## src/rtl/aes_pkg.sv

```systemverilog
// Shared AES datapath types: the 128-bit block seen by the byte assembler,
// block_queue and the cipher stages.
package aes_pkg;
   localparam int BLOCK_BYTES = 16;
   typedef logic [BLOCK_BYTES-1:0][7:0] block_t;
endpackage

```

## src/rtl/block_queue_if.sv

```systemverilog
// Producer/consumer bus of block_queue. drop_count_out exists only when
// BLOCK_QUEUE_DROP_CNT_EN is defined.
interface block_queue_if #(parameter int DEPTH = 4);
   import aes_pkg::*;
   localparam int CW = $clog2(DEPTH) + 1;

   logic          valid_in;
   block_t        block_in;
   logic          ready_in;
   block_t        result_out;
   logic          valid_out;
   logic [CW-1:0] count_out;
   logic          full_out;
   logic          empty_out;
   logic          overflow_out;
`ifdef BLOCK_QUEUE_DROP_CNT_EN
   logic [7:0]    drop_count_out;
`endif

   modport master (
      output valid_in, block_in, ready_in,
      input  result_out, valid_out, count_out, full_out, empty_out, overflow_out
`ifdef BLOCK_QUEUE_DROP_CNT_EN
      , drop_count_out
`endif
   );

   modport slave (
      input  valid_in, block_in, ready_in,
      output result_out, valid_out, count_out, full_out, empty_out, overflow_out
`ifdef BLOCK_QUEUE_DROP_CNT_EN
      , drop_count_out
`endif
   );
endinterface

```

## src/rtl/block_queue_mem.sv

```systemverilog
// DEPTH x block_t register file: synchronous write, combinational read.
// Not reset; the queue masks stale slots while empty.
module block_queue_mem
   import aes_pkg::*;
#(
   parameter int DEPTH = 4,
   parameter int AW    = $clog2(DEPTH)
) (
   input  logic          clk_in,
   input  logic          we,
   input  logic [AW-1:0] waddr,
   input  block_t        wdata,
   input  logic [AW-1:0] raddr,
   output block_t        rdata
);
   block_t slot_q [DEPTH];

   always_ff @(posedge clk_in) begin
      if (we) slot_q[waddr] <= wdata;
   end

   assign rdata = slot_q[raddr];
endmodule

```

## src/rtl/block_queue.sv

```systemverilog
// Block FIFO between byte assembler and cipher core with sticky overflow flag.
// Define BLOCK_QUEUE_DROP_CNT_EN to add the saturating drop_count_out counter.
module block_queue
   import aes_pkg::*;
#(
   parameter int DEPTH = 4
) (
   input  logic        clk_in,
   input  logic        rst_in,
   block_queue_if.slave bus
);
   localparam int PW = $clog2(DEPTH);
   localparam int CW = PW + 1;
   localparam logic [CW-1:0] DEPTH_C = CW'(DEPTH);

   logic [PW-1:0] wr_ptr_q, wr_ptr_d;
   logic [PW-1:0] rd_ptr_q, rd_ptr_d;
   logic [CW-1:0] count_q, count_d;
   logic          overflow_q, overflow_d;
   logic          empty, full, pop, push, drop;
   block_t        head;

   assign empty = (count_q == '0);
   assign full  = (count_q == DEPTH_C);
   // A full queue still accepts when the head leaves in the same cycle.
   assign pop   = !empty && bus.ready_in;
   assign push  = bus.valid_in && (!full || pop);
   assign drop  = bus.valid_in && full && !pop;

   always_comb begin
      wr_ptr_d   = wr_ptr_q;
      rd_ptr_d   = rd_ptr_q;
      count_d    = count_q;
      overflow_d = overflow_q || drop;
      if (push) wr_ptr_d = wr_ptr_q + PW'(1);
      if (pop)  rd_ptr_d = rd_ptr_q + PW'(1);
      if (push && !pop)      count_d = count_q + CW'(1);
      else if (pop && !push) count_d = count_q - CW'(1);
   end

   always_ff @(posedge clk_in) begin
      if (rst_in) begin
         wr_ptr_q   <= '0;
         rd_ptr_q   <= '0;
         count_q    <= '0;
         overflow_q <= 1'b0;
      end else begin
         wr_ptr_q   <= wr_ptr_d;
         rd_ptr_q   <= rd_ptr_d;
         count_q    <= count_d;
         overflow_q <= overflow_d;
      end
   end

   block_queue_mem #(.DEPTH(DEPTH), .AW(PW)) u_mem (
      .clk_in (clk_in),
      .we     (push),
      .waddr  (wr_ptr_q),
      .wdata  (bus.block_in),
      .raddr  (rd_ptr_q),
      .rdata  (head)
   );

`ifdef BLOCK_QUEUE_DROP_CNT_EN
   logic [7:0] drop_cnt_q, drop_cnt_d;

   always_comb begin
      drop_cnt_d = drop_cnt_q;
      if (drop && drop_cnt_q != 8'hFF) drop_cnt_d = drop_cnt_q + 8'd1;
   end

   always_ff @(posedge clk_in) begin
      if (rst_in) drop_cnt_q <= '0;
      else        drop_cnt_q <= drop_cnt_d;
   end

   assign bus.drop_count_out = drop_cnt_q;
`endif

   assign bus.result_out   = empty ? '0 : head;
   assign bus.valid_out    = !empty;
   assign bus.count_out    = count_q;
   assign bus.full_out     = full;
   assign bus.empty_out    = empty;
   assign bus.overflow_out = overflow_q;
endmodule

```

## src/flat_wrapper.sv

```systemverilog
// flat-port wrapper written by rule: the top's interface ports become plain ports
module block_queue_flat import aes_pkg::*;
#(
   parameter int DEPTH = 4
)
  (clk_in, rst_in, bus_valid_in, bus_block_in, bus_ready_in, bus_result_out, bus_valid_out, bus_count_out, bus_full_out, bus_empty_out, bus_overflow_out);
  block_queue_if #(.DEPTH(DEPTH)) bus_i ();
  input  logic clk_in;
  input  logic rst_in;
  input wire logic [$bits(bus_i.valid_in)-1:0] bus_valid_in;
  input wire logic [$bits(bus_i.block_in)-1:0] bus_block_in;
  input wire logic [$bits(bus_i.ready_in)-1:0] bus_ready_in;
  output wire logic [$bits(bus_i.result_out)-1:0] bus_result_out;
  output wire logic [$bits(bus_i.valid_out)-1:0] bus_valid_out;
  output wire logic [$bits(bus_i.count_out)-1:0] bus_count_out;
  output wire logic [$bits(bus_i.full_out)-1:0] bus_full_out;
  output wire logic [$bits(bus_i.empty_out)-1:0] bus_empty_out;
  output wire logic [$bits(bus_i.overflow_out)-1:0] bus_overflow_out;
  assign bus_i.valid_in = bus_valid_in;
  assign bus_i.block_in = bus_block_in;
  assign bus_i.ready_in = bus_ready_in;
  assign bus_result_out = bus_i.result_out;
  assign bus_valid_out = bus_i.valid_out;
  assign bus_count_out = bus_i.count_out;
  assign bus_full_out = bus_i.full_out;
  assign bus_empty_out = bus_i.empty_out;
  assign bus_overflow_out = bus_i.overflow_out;
  block_queue #(.DEPTH(DEPTH)) u_core (.clk_in(clk_in), .rst_in(rst_in), .bus(bus_i));
endmodule
```

## config.mk

```make
export PLATFORM = asap7
export DESIGN_NAME = block_queue_flat
export DESIGN_NICKNAME = d
export VERILOG_FILES = /design/src/rtl/aes_pkg.sv /design/src/rtl/block_queue_if.sv /design/src/rtl/block_queue_mem.sv /design/src/rtl/block_queue.sv /design/src/flat_wrapper.sv
export SDC_FILE = /design/constraint.sdc
export NUM_CORES = 1
export LEC_CHECK = 0
export ABC_AREA = 1
export BUFFER_PORTS_ARGS = -buffer_cell BUFx2_ASAP7_75t_R
export CAP_MARGIN = 10
export CORE_MARGIN = 2
export CORE_UTILIZATION = 45
export CORNER = BC
export CTS_BUF_LIST = BUFx16f_ASAP7_75t_R
export DETAILED_ROUTE_END_ITERATION = 8
export PLACE_DENSITY_LB_ADDON = 0.1
export SKIP_LAST_GASP = 1
export SLEW_MARGIN = 15
export SYNTH_ARGS = -nofsm -noshare
export SYNTH_HDL_FRONTEND = slang
export SYNTH_HIERARCHICAL = 1
export SYNTH_MINIMUM_KEEP_SIZE = 0
export SYNTH_SLANG_ARGS = --single-unit
```

## constraint.sdc

```tcl
# times in ps, capacitances in fF
create_clock -name clk_in -period 280 [get_ports clk_in]
set_input_delay 0 -clock clk_in [delete_from_list [all_inputs] [get_ports clk_in]]
set_output_delay 0 -clock clk_in [all_outputs]
set_load 3 [all_outputs]
```

[Word-level counts from Yosys, hierarchy flattened]
Memories as Yosys holds them, arrays and structs flattened. A register that Yosys moved wholly into a read port is not among the register bits.
Cells that the tools add are included.
Widths: inputs -> output; s select.
Word-level totals
  latch bits: 0
  memories: 1
  memory bits (read-only): 0
  input bits: 132
  bits in registers: 8
  output and inout bits: 135
  logic and storage cells: 31
  RAM bits: 512
Operators by class
  div/mod/pow operators: 0
  bitwise logic cells: 0
  add/sub/neg operators: 4
  shifts and indexed selects: 0
  reduce and logical (&&, ||, !) cells: 14
  multiply operators: 0
  eq/ne operators: 1
  multiplexer cells: 7
  magnitude comparators: 0
Memories
  u_core.u_mem.slot_q: words 4, width 128, read ports 1, clocked after Yosys merged registers in 1, wr ports 1, RTL line block_queue_mem.sv:16  | block_t slot_q [DEPTH];
Operators by type and width (number)
  $mux 128: 1
  $logic_and 1x1->1: 6
  $mux 3: 2
  $add 2x1->2 const B: 2
  $logic_not 1->1: 4
  $mux 2: 2
  $add 3x1->3 const B: 1
  $eq 3x3->1 const B: 1
  $logic_not 3->1: 1
  $sub 3x1->3 const B: 1
  $logic_or 1x1->1: 2
  $mux 1: 2
  $reduce_bool 2->1: 1

[Depth between registers and ports, before layout]
Gate-level depths: netlist of the first run.
  depth in word-level cells: 9
  depth in mapped cells: 10

[Hierarchy]
Netlist of the first run, hierarchy kept.
Modules (own cells, without submodules)
  block_queue_mem: cells each 3622, area an instance 443.115 µm², times used 1
  block_queue: cells each 203, area an instance 19.085 µm², times used 1

[Worst setup path before layout of the first run]
Ideal clock, no wire load.
  path kind: register -> register
  start point: register u_core.count_q[2], in the netlist u_core/bus.count_out[2]
  end point: memory u_core/u_mem/slot_q[2][10] (netlist bit)
  cell stages (with the launch flop): 10
  data arrival time: 210.3 ps
  setup slack: 54.7 ps
  clock period less this slack: 225.3 ps
  setup time: 15.1 ps
  buffers on the path: 2
  cell sequence: DFFHQNx1 -> INVx2 -> NAND3x1 -> OAI21x1 -> INVx1 -> NAND2x2 -> BUFx2 -> BUFx2 -> OAI21x1 -> OAI21x1
Between the ends
  word-level cells in the longest chain between the ends: 7
  elaborated cells on any way between the ends: 9
RTL lines
  from (decl): RTL line block_queue.sv:18  | logic [CW-1:0] count_q, count_d;
  from (signal assigned): RTL line block_queue.sv:50  | count_q <= count_d;
  $logic_not 3->1: RTL line block_queue.sv:23  | assign empty = (count_q == '0);
  $logic_not 1->1: RTL line block_queue.sv:26  | assign pop = !empty && bus.ready_in;
  $logic_and 1x1->1: RTL line block_queue.sv:26
  $logic_or 1x1->1 (*): RTL line block_queue.sv:27  | assign push = bus.valid_in && (!full || pop);
  $logic_and 1x1->1 (*): RTL line block_queue.sv:27
  net u_core.push: RTL line block_queue.sv:20  | logic empty, full, pop, push, drop;
  $mux 1 (*): RTL line block_queue_mem.sv:19  | if (we) slot_q[waddr] <= wdata;
  $mux 1 (not written as such) (*): RTL line block_queue_mem.sv:19
  to (decl): RTL line block_queue_mem.sv:16
Mark *: on every way through the listed nets, which the timed path passes. The rest lies on a longest branch.

[Worst setup path after layout of the first run]
  start point: register u_core.count_q[2], in the netlist u_core/bus.count_out[2]
  end point: output port bus_result_out[53]
Between the ends
  word-level cells in the longest chain between the ends: 2
RTL lines
  $logic_not 3->1: RTL line block_queue.sv:23
  $mux 128: RTL line block_queue.sv:80  | assign bus.result_out = empty ? '0 : head;
  to (decl): RTL line flat_wrapper.sv:13  | output wire logic [$bits(bus_i.result_out)-1:0] bus_result_out;
Every way passes these cells.

==> flow_summary.yaml, run 1 <==
synth:
  synth-main-ff-cell: "DFFHQNx1"
  ys_top_cells_by_area: "DFFHQNx1 (33%), OAI21x1 (26%), NOR2x1 (12%)"
  synth_top_area_share_pct: 32.8
  synth-seq-cells: 520
  ys_types: 22
  synth.most_common_cell: "OAI21x1"
  syn_area_um2: 462
  ys_seq_area_share_pct: 32.8
  synth_cells: 3825
  synth_common_cells: "OAI21x1 (1027), INVx1 (656), NOR2x1 (644)"
  ys_warn_count: 34
  ys_async_sr_fraction_pct: 0
  postSynthAreaPerCell_um2: 0.121
  synth_top_cell_by_area: "DFFHQNx1"
  syn-num-nets: 3957
layout:
  syn_to_final_growth_pct: 22.7
  nets: 4979
  drive_above_1_share_pct: 30.8
  design_area_um2: 567
  num_antenna_cells: 0
  fillers: 5644
placed_design:
  finalWeightedCongestion: 0.545
  dp_hpwl_mm: 6.60
  portBuffers: 266
  dpl-instance-area_um2: 482
floorplan:
  coreArea_um2: 1020
  dieHeight_um: 36.0
  start_util_pct: 45.4
  fp.dieW_um: 36.0
  pin_count: 267
  fp-row-count: 118
  dieArea_um2: 1300
routing:
  ant_nets: 0
  vias: 33539
  vias_per_cell: 6.49
  dr_wl_m4_um: 574
  drt_iter0_drc: 324
  drc: 0
  detail_route.first_pass.iterations: 4
  post_drt_wl_per_cell_um: 2.06
  dr_wl_m3_mm: 5.41
  drt-m2-wl_mm: 4.41
  routed_wl_mm: 10.6
status:
  status: "finished, violations left"
  violations: "setup timing"
sta:
  fin_skew_ps: 9.44
  worst_slew_pin_slew_ps: 213
  timing.setup.tns_ps: -1.55
  slew_viol_final: 0
  hold_viol: 0
  max_slew_margin_pct: 33.3
  period_minus_slack_ps: 281
  setup_ws_ps: -1.40
  period_share_pct: 100
  maxClockFrequency_mhz: 3550
  grt_setup_unrepaired: "true"
  finalSetupViolCount: 3
  hold_slack_ps: 3.63
worst_setup_path:
  end_kind: "output pin"
  cp.arrival_ps: 281
  crit_type: "reg2out"
  rrSetupSlack_ps: 6
  cp_max_fo: 25
  start_kind: "flop"
  required_ps: 280
  rr_startpoint: "u_core/wr_ptr_q[0]"
  critPathLaunch: "u_core/bus.count_out[2]"
clocking:
  cts-root-buf: "BUFx16f"
  cts_buffers: 29
  htreeDepth: 1
  clock_path_buffers: 3
  clock-sinks: 520
  path_clk_slew_ps: 20
  cts_tree: "built"
  clock_latency_ps: 68
global_routing:
  track_usage_pct: 9.39
  grt_pass1_vias: 31556
  grt_overflow_total: 0
  grt_max_degree: 79
  grt_first_pass_wirelength_mm: 16.4
power_and_ir_drop:
  p_leak_uw: 0.340
  power_uw: 11100
  ir_drop_v: 0.00959
  p_per_area_nw_per_um2: 19500
worst_hold_path:
  hold_class: "in2reg"
  hp-start: "bus_block_in[101]"
flow_run:
  cap_violations: 0
## placed cells by master (no fill, tap or decap), drive strengths merged
| cell type | n |
|---|---|
| OR3 | 2 |
| AO21 | 3 |
| BUF | 1318 |
| AND2 | 130 |
| AND3 | 3 |
| NAND2 | 266 |
| NAND3 | 257 |
| NOR2 | 649 |
| INV | 684 |
| AOI21 | 4 |
| AND4 | 1 |
| OAI21 | 1027 |
| CKINVDC | 2 |
| DFFHQN | 520 |
| OA21 | 2 |
## final cells by class
cell class,instances,area (um^2),area share [%]
inverter,664,30.1,5.31
clock inverter,20,1.17,0.206
timing repair inverter,2,0.146,0.0257
sequential,520,152,26.7
timing repair buffer,1286,108,19.1
multi-input combinational,2344,257,45.3
tap,296,8.63,1.52
clock buffer,32,10.3,1.81
## worst paths after layout
path / to / depth (start not counted)
worst max-delay path: bus_result_out[53] / 8
worst min-delay path: u_core/u_mem/slot_q[3][101] / 7
worst max register to register: u_core/u_mem/slot_q[1][127] / 6
worst min register to register: u_core/u_mem/slot_q[3][34] / 3
## registers in the layout, summed over array words and instances (netlist names)
name	cells
u_core/bus.overflow_out	1
u_core/rd_ptr_q	2
u_core/u_mem/slot_q	512
u_core/bus.count_out	3
u_core/wr_ptr_q	2
## metal layers
metal / part of all wire (%) / track usage [%]
M2: 41 / 21.9
M6: 0 / 0
M3: 51 / 20.3
M4: 5.4 / 1.60
M7: 0 / 0
M5: 2.4 / 1.43
## report_power, final
group	internal [uW]	switching [uW]	leakage [uW]
Clock	1070	1050	0.0111
Sequential	4130	564	0.0821
Combinational	1770	2480	0.247
## timing repair
action | 4_1_cts | 5_1_grt
cloned | 0 | 12
resized for setup | 29 | 116
setup buffers | 8 | 29
hold buffers | 846 | 0
setup endpoints to repair | 128 | 287
endpoints found under the hold margin | 520 | 0
pin swaps | 8 | 22
## worst max-delay path, cell delays in order (launching register included)
cell      delay (ps)
DFFHQNx1          47
INVx2             10
BUFx6f            14
NOR2x2            10
INVx4              7
BUFx10            17
BUFx6f            33
AND2x2            21
BUFx2             17
## cell families (layout without fill, tap and decap cells)
| kind of cell | count (synthesis) | count (layout) | synth area share, % |
|---|---|---|---|
| simple gates | 1308 | 1308 | 28.9 |
| compound gates | 1036 | 1036 | 26.1 |
| buf+inv | 961 | 2004 | 12.2 |
| flops | 520 | 520 | 32.8 |
## stage by stage
stage / worst slack, ps / util [%] / std cells
2_1_floorplan: 54.7 / - / 3825
3_3_place_gp: 16.6 / 47.3 / 4221
3_5_place_dp: 15.7 / 47.3 / 4221
4_1_cts: -2.54 / 54.7 / 5126
5_1_grt: -9.47 / 55.7 / 5164
6_report: -1.40 / 55.7 / 5164
Power figures use the tool's default switching activity.
==> run 2, diff against run 1 <==
Settings changed: SKIP_LAST_GASP 1 to unset.
==> run 2 against run 1 <==
The flow now finishes without violations. Non-clock buffer count grew 22. Total power rose by 0.25%. Clock-buffer cell count did not move. Clock power hardly changed. Cell count is 0.41% higher. First-iteration DRC count rose by 1.5%. Hold slack got worse by 0.11 ps. Critical path depth grew 2. Combinational power is essentially flat. Sequential share of layout area fell by 0.14 points. Utilization increased by 0.29 points. Clock skew about the same.
==> flow_summary.yaml, run 2 (same netlist as run 1, synthesis figures left out) <==
sta:
  max_slew_margin_pct: 40.4
  grt_setup_unrepaired: "true"
  period_minus_slack_ps: 275
  finalSetupViolCount: 0
  slew_viol_final: 0
  fin_skew_ps: 9.48
  maxClockFrequency_mhz: 3640
  setup_ws_ps: 5.25
  worst_slew_pin_slew_ps: 191
  period_share_pct: 98.1
  hold_viol: 0
placed_design:
  finalWeightedCongestion: 0.545
  post-place-ws_ps: 15.7
  portBuffers: 266
  dp_hpwl_mm: 6.60
  dpl-instance-area_um2: 482
floorplan:
  dieArea_um2: 1300
  start_util_pct: 45.4
  coreArea_um2: 1020
  pin_count: 267
  dieHeight_um: 36.0
  fp.dieW_um: 36.0
  fp-row-count: 118
global_routing:
  grt_first_pass_wirelength_mm: 16.4
  grtUsagem3_pct: 20.3
  gr-usage-m4_pct: 1.60
  grt_max_degree: 79
  busiest_layer: "M2"
  grt_overflow_total: 0
  m2_usage_pct: 21.9
  grt_pass1_vias: 31553
  track_usage_pct: 9.39
worst_setup_path:
  cpPeakStageDelay_ps: 47
  crit_type: "reg2reg"
  critPathLaunch: "u_core/bus.count_out[2]"
  critPathSlowestCell: "DFFHQNx1"
  crit_family: "buffers and inverters"
  crit_chain: "INVx2 > BUFx3 > NAND3x1 > OAI21x1 > INVx3 > NAND2x2 > INVx2 > NAND2x2 > BUFx24 > OAI21x1"
  start_kind: "flop"
  worst-path-buf-inv: 5
  cp_max_fo: 49
  end_kind: "flop"
  rr_startpoint: "u_core/bus.count_out[2]"
  required_ps: 329
  cp.arrival_ps: 324
routing:
  drt_iter0_drc: 329
  dr_wl_m4_um: 596
  routed_wl_mm: 10.7
  dr_wl_m3_mm: 5.44
  post_drt_wl_per_cell_um: 2.06
  detail_route.first_pass.iterations: 4
  ant_nets: 0
  drc: 0
  vias: 33699
  vias_per_cell: 6.50
  drt-m2-wl_mm: 4.41
clocking:
  htreeDepth: 1
  path_clk_slew_ps: 20
  cts_tree: "built"
  clock-sinks: 520
  clock_path_buffers: 3
  cts_buffers: 29
  cts-root-buf: "BUFx16f"
  clock_latency_ps: 68
worst_hold_path:
  hp-start: "bus_block_in[101]"
  hold_class: "in2reg"
layout:
  final_cell_mix: "BUFx2 (1098), OAI21x1 (1027), INVx1 (658)"
  fillers: 5666
  mostFrequentLayoutCell: "BUFx2"
  num_antenna_cells: 0
  regMostFlops: "u_core/u_mem/slot_q"
  largest_reg_flops: 512
  nets: 5000
  syn_to_final_growth_pct: 23.3
  drive_above_1_share_pct: 31.3
  design_area_um2: 570
power_and_ir_drop:
  ir_drop_v: 0.00952
  p_per_area_nw_per_um2: 19500
  p_leak_uw: 0.344
status:
  status: "complete, no violations"
flow_run:
  cap_violations: 0
==> run 2: area by class of cell <==
cell class,count,area (um^2),share of cell area [%]
multi-input cells,2344,257,45.1
clock inverters,20,1.17,0.205
clock buffers,32,10.3,1.80
inverters,664,29.9,5.25
flip-flops and latches,520,152,26.6
repair inverters,1,0.117,0.0205
repair buffers,1308,111,19.5
well taps,296,8.63,1.51
==> run 2: per-layer routing <==
layer	vias up	part of all wire, %
M3	1080	51
M4	201	5.6
M6	0	0
M2	18498	41
M7	-	0
M1	13918	-
M5	2	2.4
==> run 2: worst reg2reg max path, stage delays in order (launching register included) <==
cell	delay [ps]
DFFHQNx1	47
INVx2	10
BUFx3	16
NAND3x1	14
OAI21x1	17
INVx3	14
NAND2x2	18
INVx2	19
NAND2x2	16
BUFx24	29
OAI21x1	57
==> run 2: timing repair <==
action / 4_1_cts / 5_1_grt
setup buffers: 8 / 42
pin swaps: 8 / 28
endpoints found under the setup margin: 128 / 275
hold buffers: 846 / 0
gates cloned: 0 / 21
gates resized for setup: 31 / 137
hold endpoints to repair: 520 / 0
==> run 2: path summary, 6_finish.rpt <==
check	to	slack [ps]	cells past startpoint
worst max-delay path	u_core/u_mem/slot_q[3][49]	5	10
worst min-delay path	u_core/u_mem/slot_q[3][101]	4	7
worst max register to register	u_core/u_mem/slot_q[3][49]	5	10
worst min register to register	u_core/u_mem/slot_q[3][34]	44	3
==> run 2: stage by stage <==
| stage | utilization [%] | cells | hold WS [ps] | total power [uW] | TNS (ps) |
|---|---|---|---|---|---|
| floorplan | - | 3825 | -5.27 | 7970 | 0 |
| global placement | 47.3 | 4221 | 15.0 | 8490 | 0 |
| detailed placement | 47.3 | 4221 | 14.8 | 8510 | 0 |
| CTS | 54.7 | 5126 | 0.0242 | 11000 | -0.0828 |
| global route | 56.0 | 5185 | 2.36 | 11500 | -245 |
| finish | 56.0 | 5185 | 3.52 | 11100 | 0 |
==> run 2: power breakdown <==
| group | internal (uW) | switching (uW) |
|---|---|---|
| combinational | 1780 | 2490 |
| clock | 1070 | 1060 |
| sequential | 4130 | 570 |
